[src/rtl/alu_arbiter.sv]
// Two-requester front end sharing one 4-bit ALU: IDLE -> EXEC -> RESP, round-robin grant.
// Define ALU_ARB_FIXED_PRIO_EN for fixed priority (requester 0 wins ties).
// ALU flags: add C=carry, V=signed ovf; sub C=borrow, V=signed ovf; mul C=high nibble nonzero; others C=V=0.

module alu (
  input  logic [3:0] a_i,
  input  logic [3:0] b_i,
  input  logic [3:0] s_i,
  output logic [3:0] q_o,
  output logic       n_o,
  output logic       z_o,
  output logic       v_o,
  output logic       c_o
);
  logic [4:0] sum;
  logic [7:0] prod;

  always_comb begin
    sum  = 5'(a_i) + 5'(b_i);
    prod = 8'(a_i) * 8'(b_i);
    q_o  = 4'd0;
    v_o  = 1'b0;
    c_o  = 1'b0;
    case (s_i)
      4'd0: begin
        q_o = sum[3:0];
        c_o = sum[4];
        v_o = (a_i[3] == b_i[3]) && (sum[3] != a_i[3]);
      end
      4'd1: begin
        q_o = a_i - b_i;
        c_o = (a_i < b_i);
        v_o = (a_i[3] != b_i[3]) && (q_o[3] != a_i[3]);
      end
      4'd2: begin
        q_o = prod[3:0];
        c_o = |prod[7:4];
      end
      4'd3:    q_o = (b_i != 4'd0) ? a_i / b_i : 4'd0;
      4'd4:    q_o = (b_i != 4'd0) ? a_i % b_i : 4'd0;
      4'd5:    q_o = a_i & b_i;
      4'd6:    q_o = a_i | b_i;
      4'd7:    q_o = a_i ^ b_i;
      4'd8:    q_o = a_i << b_i;
      4'd9:    q_o = a_i >> b_i;
      default: q_o = 4'd0;
    endcase
    n_o = q_o[3];
    z_o = (q_o == 4'd0);
  end
endmodule

module alu_arbiter (
  input  logic       clk,
  input  logic       rst_n,
  input  logic       req0_valid_i,
  input  logic       req1_valid_i,
  output logic       req0_ready_o,
  output logic       req1_ready_o,
  input  logic [3:0] req0_a_i,
  input  logic [3:0] req0_b_i,
  input  logic [3:0] req1_a_i,
  input  logic [3:0] req1_b_i,
  input  logic [3:0] req0_op_i,
  input  logic [3:0] req1_op_i,
  output logic       rsp_valid_o,
  input  logic       rsp_ready_i,
  output logic       rsp_id_o,
  output logic [3:0] rsp_q_o,
  output logic [3:0] rsp_flags_o,
  output logic       rsp_err_o,
  output logic [7:0] op_count_o
);
  typedef enum logic [1:0] {IDLE, EXEC, RESP} state_t;

  state_t     state_q, state_d;
  logic       last_grant_q, last_grant_d;
  logic [3:0] a_q, a_d, b_q, b_d, op_q, op_d;
  logic       id_q, id_d;
  logic       rsp_valid_q, rsp_valid_d;
  logic       rsp_id_q, rsp_id_d;
  logic [3:0] rsp_q_q, rsp_q_d;
  logic [3:0] rsp_flags_q, rsp_flags_d;
  logic       rsp_err_q, rsp_err_d;
  logic [7:0] cnt_q, cnt_d;

  logic       any_valid, grant_id, op_err;
  logic [3:0] alu_q;
  logic       alu_n, alu_z, alu_v, alu_c;

  alu u_alu (
    .a_i(a_q), .b_i(b_q), .s_i(op_q),
    .q_o(alu_q), .n_o(alu_n), .z_o(alu_z), .v_o(alu_v), .c_o(alu_c)
  );

  assign any_valid = req0_valid_i | req1_valid_i;
`ifdef ALU_ARB_FIXED_PRIO_EN
  assign grant_id = ~req0_valid_i;
`else
  assign grant_id = (req0_valid_i & req1_valid_i) ? ~last_grant_q : req1_valid_i;
`endif

  // Ready is gated by rst_n so both stay low while reset is held.
  assign req0_ready_o = rst_n && (state_q == IDLE) && any_valid && !grant_id;
  assign req1_ready_o = rst_n && (state_q == IDLE) && any_valid && grant_id;

  assign op_err = (op_q >= 4'd10) || (((op_q == 4'd3) || (op_q == 4'd4)) && (b_q == 4'd0));

  always_comb begin
    state_d      = state_q;
    last_grant_d = last_grant_q;
    a_d          = a_q;
    b_d          = b_q;
    op_d         = op_q;
    id_d         = id_q;
    rsp_valid_d  = rsp_valid_q;
    rsp_id_d     = rsp_id_q;
    rsp_q_d      = rsp_q_q;
    rsp_flags_d  = rsp_flags_q;
    rsp_err_d    = rsp_err_q;
    cnt_d        = cnt_q;
    case (state_q)
      IDLE: begin
        if (any_valid) begin
          state_d      = EXEC;
          a_d          = grant_id ? req1_a_i : req0_a_i;
          b_d          = grant_id ? req1_b_i : req0_b_i;
          op_d         = grant_id ? req1_op_i : req0_op_i;
          id_d         = grant_id;
          last_grant_d = grant_id;
        end
      end
      EXEC: begin
        state_d     = RESP;
        rsp_valid_d = 1'b1;
        rsp_id_d    = id_q;
        rsp_err_d   = op_err;
        rsp_q_d     = op_err ? 4'd0 : alu_q;
        rsp_flags_d = op_err ? 4'b0100 : {alu_n, alu_z, alu_v, alu_c};
      end
      RESP: begin
        if (rsp_ready_i) begin
          state_d     = IDLE;
          rsp_valid_d = 1'b0;
          cnt_d       = cnt_q + 8'd1;
        end
      end
      default: state_d = IDLE;
    endcase
  end

  always_ff @(posedge clk or negedge rst_n) begin
    if (!rst_n) begin
      state_q      <= IDLE;
      last_grant_q <= 1'b1;
      a_q          <= 4'd0;
      b_q          <= 4'd0;
      op_q         <= 4'd0;
      id_q         <= 1'b0;
      rsp_valid_q  <= 1'b0;
      rsp_id_q     <= 1'b0;
      rsp_q_q      <= 4'd0;
      rsp_flags_q  <= 4'd0;
      rsp_err_q    <= 1'b0;
      cnt_q        <= 8'd0;
    end else begin
      state_q      <= state_d;
      last_grant_q <= last_grant_d;
      a_q          <= a_d;
      b_q          <= b_d;
      op_q         <= op_d;
      id_q         <= id_d;
      rsp_valid_q  <= rsp_valid_d;
      rsp_id_q     <= rsp_id_d;
      rsp_q_q      <= rsp_q_d;
      rsp_flags_q  <= rsp_flags_d;
      rsp_err_q    <= rsp_err_d;
      cnt_q        <= cnt_d;
    end
  end

  assign rsp_valid_o = rsp_valid_q;
  assign rsp_id_o    = rsp_id_q;
  assign rsp_q_o     = rsp_q_q;
  assign rsp_flags_o = rsp_flags_q;
  assign rsp_err_o   = rsp_err_q;
  assign op_count_o  = cnt_q;
endmodule

[config.mk]
export PLATFORM = asap7
export DESIGN_NAME = alu_arbiter
export DESIGN_NICKNAME = d
export VERILOG_FILES = /design/src/rtl/alu_arbiter.sv
export SDC_FILE = /design/constraint.sdc
export NUM_CORES = 1
export LEC_CHECK = 0
export BUFFER_PORTS_ARGS = -buffer_cell BUFx2_ASAP7_75t_R
export CORE_AREA = 1 1 11.5 11.7
export CORNER = TC
export DETAILED_ROUTE_END_ITERATION = 7
export DIE_AREA = 0 0 12.5 12.7
export HOLD_SLACK_MARGIN = 12.0
export PLACE_DENSITY = 0.66
export SYNTH_ARGS = -nofsm -noshare
export SYNTH_HDL_FRONTEND = slang
export SYNTH_SLANG_ARGS = --single-unit
[constraint.sdc]
# times in ps, capacitances in fF
create_clock -name clk -period 940 [get_ports clk]
set_input_delay 141 -clock clk [delete_from_list [all_inputs] [get_ports clk]]
set_output_delay 141 -clock clk [all_outputs]
set_load 0.5 [all_outputs]
; Yosys cells after proc, flatten, opt, wreduce, memory -nomap -nowiden
; Index checks and enable logic that the tools add are counted.
[totals]
word_cells = 82
input_bits = 29
ff_bits = 35
output_inout_bits = 21
[op_classes]
reduce_logical = 21
addsub = 3
mux = 16
bitwise = 6
eq_ne = 17
n_div = 2
shift = 2
n_mul = 1
order_cmp = 2
[op_table]
columns = operator, n
row1 = $pmux 4 s10, 1
row2 = $mux 4, 7
row3 = $eq 4x3->1 const B, 4
row4 = $logic_not 4->1, 3
row5 = $add 8x1->8 const B, 1
row6 = $eq 4x2->1 const B, 2
row7 = $eq 4x4->1 const B, 2
row8 = $mul 4x4->8, 1
row9 = $reduce_and 2->1, 4
row10 = $logic_and 1x1->1, 7
row11 = $pmux 2 s3, 1
row12 = $add 4x4->5, 1
row13 = $and 4x4->4, 1
row14 = $div 4x4->4, 1
row15 = $eq 4x1->1 const B, 1
row16 = $ge 4x4->1 const B, 1
row17 = $lt 4x4->1, 1
row18 = $mod 4x4->4, 1
row19 = $mux 2, 2
row20 = $ne 2x2->1 const B, 2
row21 = $or 4x4->4, 1
row22 = $pmux 1 s2, 2
row23 = $reduce_bool 4->1, 1
row24 = $reduce_or 4->1, 1
row25 = other kinds (17), 21

; Logic depth before layout (Yosys ltp)
[logic_depth]
ltp_word = 5
mapped_depth = 14
depth_no_buf = 13

; By module
; Synthesis repeated with hierarchy kept, for this count alone.
[hier_totals]
hier_cells = 409
hier_area_um2 = 49.936
[modules_own_cells]
columns = mod, cells_each, area_each_um2, instances, seq_area_each_um2
row1 = alu_arbiter, 177, 25.675, 1, 13.268
row2 = alu, 232, 24.261, 1, 0.000

; Worst setup path before layout
; OpenSTA, ideal clock, no wires.
[synth_path]
path_kind = reg-to-reg
start = register b_q[2]
end = register rsp_flags_q[2], in the netlist rsp_flags_o[2]
path_buffers = 1
arrival_ps = 513.8
slack_ps = 403.6
synth_period_minus_slack_ps = 536.4
setup_ps = 22.6
required_time_ps = 917.4
path_stages_with_launch = 15
path_cell_list = DFFASRHQNx1 -> BUFx3 -> NAND2x1 -> AO211x2 -> NAND2x1 -> FAx1 -> INVx1 -> OA31x2 -> AO21x1 -> AND3x1 -> AO21x1 -> AO22x1 -> XOR2x2 -> AOI21x1 -> AO32x2
[synth_between]
elab_chain_cells = 5
word_cells_on_any_way = 19
classes_between = add/sub (2) / mul (1) / div (2) / shift (2) / mux (4) / bitwise (3) / reduce/logical (5)
[synth_lines]
columns = item, line_no
row1 = from (decl), 78  ; logic [3:0] a_q, a_d, b_q, b_d, op_q, op_d;
row2 = from (signal assigned), 157  ; b_q <= 4'd0;
row3 = from (signal assigned), 170  ; b_q <= b_d;
row4 = $mod 4x4->4 (tied with other cells), 40  ; 4'd4: q_o = (b_i != 4'd0) ? a_i % b_i : 4'd0;
row5 = "$mux 4, on equally long branches", "40, 39"
row6 = $pmux 4 s10, 24  ; case (s_i)
row7 = $logic_not 4->1, 49  ; z_o = (q_o == 4'd0);
row8 = $mux 4 *, 139  ; rsp_flags_d = op_err ? 4'b0100 : {alu_n, alu_z, alu_v, alu_c};
row9 = to (signal assigned), 176  ; rsp_flags_q <= rsp_flags_d;
row10 = to (decl), 83  ; logic [3:0] rsp_flags_q, rsp_flags_d;
; Mark *: on every way between the ends. The rest lies on a longest branch, timed or not.
; A chain may end at the register's enable or synchronous reset.

; Final worst setup path
[layout_path]
start = register b_q[1]
end = register rsp_flags_q[2], in the netlist rsp_flags_o[2]
; Same word-level chain as after synthesis.

==> reports/qor.csv <==
stage,metric,value,unit
power,internal_power,268,uW
synth,syn_area,48.3,um^2
power,powerDensity,9240,nW/um^2
power,p_leak,0.0358,uW
finish,fill_cells,572,
finish,nNetsFinal,497,
synth,synth.top_cell.area_share,0.267,
finish,multiInputGateArea,30.5,um^2
cts,cts_tree,done,
placement,gp_congestion,0.629,
sta,finClkSkew,4.47,ps
placement,dp_slack,298,ps
route,drt-pass1-iter-count,4,
sta,period_share,0.694,
cts,post_cts_resize_count,0,
synth,ys.flop_type,DFFASRHQNx1,
sta,report.final.slew_viol_count,0,
sta,fmax,1530,MHz
die,pin_count,50,
global_route,grt_start_max_net_pins,37,
route,wirelength,996,um
sta,fin_crit,652,ps
global_route,grt.total_usage,0.0782,
route,routedWlPerCell,1.84,um
route,drc,0,
die,dieArea,159,um^2
die,row_count,39,
sta,worstMarginPinSlew,210,ps
power,switchingPower,234,uW
cts,path_clk_slew,31,ps
die,die_h,12.7,um
cts,hold_buffers,0,
synth,syn-mean-instance-area,0.121,um^2
setup_path,critPathKind,reg -> reg,
route,postRouteAntennaNets,0,
cts,cts_max_level,2,
synth,synthArstFlopShare,1.00,
power,p_seq_frac,0.241,
cts,worstSkewPairLatency,53,ps
route,vias,3749,
sta,rsz0062_at_grt,no,
sta,setup_slack,288,ps
power,ir_worst_vdd,2.76,mV
route,drtIter0Drc,84,
cts,cts_setup_buffers,0,
sta,fin_tns_setup,0,ps
synth,synthTopCellsByArea,"DFFASRHQNx1 27%, NAND2x1 6.5%, AOI21x1 5.6%, XNOR2x2 5.3%, INVx1 5.2%",
finish,final_core_util,0.495,
global_route,grt_overflow,0,
job,drv_cap,0,
sta,setup_violations,0,
cts,clock_tree.buffer_depth,2,
die,initial_utilization,0.440,
status,outcome,"finished, final reports clean",
die,core,110,um^2
min_path,hold_class,reg -> reg,
setup_path,crit_fanout,22,
setup_path,start_kind,register,
setup_path,crit_arrival,688,ps
sta,relSlewSlack,0.344,
finish,antenna_cells,0,
placement,port_buffers,49,
global_route,grt_pass1_wl,1650,um
die,die_width,12.5,um
finish,layout-drive-gt1-share,0.313,
power,power.share.combinational,0.703,
synth,synth_cell_types,42,
power,clkPwrFrac,0.057,
sta,final-hold-violation-count,0,
route,via_per_inst,6.92,
setup_path,endpoint_kind,register,
synth,synth_cells,400,
power,sw_frac_of_total,0.467,
cts,cts_root_buf,BUFx2,
synth,yosys.area.top_type,DFFASRHQNx1,
synth,ys_ff_latch,34,
placement,hpwl,766,um
finish,seq_area,12.9,um^2
setup_path,crit_required,976,ps
cts,cts_sinks,34,
global_route,grt_pass1_vias,3527,
synth,yosys_warnings,1,
finish,area_growth,12.4,%
synth,ys_seq_area_frac,0.267,
cts,tritoncts.num_buffers,5,
==> state kept, by name (all words and copies together), names as in the netlist <==
| register | cells |
|---|---|
| a_q | 4 |
| b_q | 4 |
| id_q | 1 |
| last_grant_q | 1 |
| op_count_o | 8 |
| op_q | 4 |
| rsp_err_o | 1 |
| rsp_flags_o | 3 |
| rsp_id_o | 1 |
| rsp_q_o | 4 |
| rsp_valid_o | 1 |
| state_q | 2 |
==> cell type report <==
class,count,area share
tap,78,0.0419
timing repair buffer,51,0.0690
multi-input combinational,278,0.562
tie,34,0.0274
inverter,59,0.0480
sequential,34,0.237
clock buffer,8,0.0150
==> power groups by stage <==
stage | Sequential [uW] | Clock, uW | Combinational [uW]
2_1_floorplan | 93.0 | 0 | 344
3_3_place_gp | 121 | 0 | 349
3_5_place_dp | 122 | 0 | 352
4_1_cts | 121 | 28.8 | 352
5_1_grt | 124 | 29.9 | 369
6_report | 121 | 28.5 | 353
==> through the flow <==
stage	instances	power, uW	hold WS [ps]	area, um^2
after global routing	542	523	57.3	54.3
final	542	502	55.5	54.3
after CTS	542	502	56.0	54.3
after floorplan	433	437	54.8	49.8
after global placement	534	470	56.9	53.5
after detailed placement	534	474	57.0	53.5
==> cell families after synthesis <==
family,synth area share
AND/OR/NAND/NOR,0.265
AO/OA/AOI/OAI,0.270
buffers and inverters,0.101
flip-flops,0.267
XOR/XNOR,0.0700
adder cells (fa/ha/maj),0.0265
other,0.000905
==> critical path: stages (launching register included) <==
cell and delay [ps]:
DFFASRHQNx1 134, INVx2 69, AO211x2 47, NAND2x1 18, FAx1 115, INVx1 34, OA31x2 34, AO21x1 19
AND3x1 30, AO21x1 27, AO22x1 28, XOR2x2 28, AOI21x1 16, AO32x2 32
==> per-layer routing <==
metal | global-route usage | share of wire | wire length, um
M7 | 0 | 0 | 0
M6 | 0 | 0 | 0
M5 | 0.0167 | 0.022 | 22
M4 | 0.0249 | 0.11 | 105
M3 | 0.154 | 0.49 | 492
M2 | 0.187 | 0.38 | 375
==> cells in the mapped netlist, drive strengths merged (4+ instances only) <==
cell       count
AND3          18
OR3           21
XNOR2         17
FA             5
NAND2         36
OR5            4
AND4           9
AO22           6
AO21          27
NOR2          11
OR4            6
AOI21         23
AND2          16
DFFASRHQN     34
XOR2           4
OA21          11
OA211         17
AO32           8
BUF           28
OAI21          6
OR2           11
INV           59
==> cells in the final DEF (no fill, tap or decap), types with 16 or more instances in the layout <==
master        n
OA211x2      17
XNOR2x2      16
TIEHIx1      34
AND3x1       18
AND2x2       16
AO21x1       27
OR3x1        20
INVx1        57
DFFASRHQNx1  34
NAND2x1      36
AOI21x1      23
BUFx2        55
==> final timing paths <==
kind	cells past startpoint	slack, ps	end	from
min in group asynchronous	1	108	op_count_o[3]	rst_n
worst min register to register	1	56	rsp_flags_o[1]	rsp_flags_o[1]
worst min-delay path	1	56	rsp_flags_o[1]	rsp_flags_o[1]
worst max register to register	13	288	rsp_flags_o[2]	b_q[1]
worst max-delay path	13	288	rsp_flags_o[2]	b_q[1]
max in group asynchronous	1	758	last_grant_q	rst_n
Note: power is estimated with default switching activity, not from simulation.
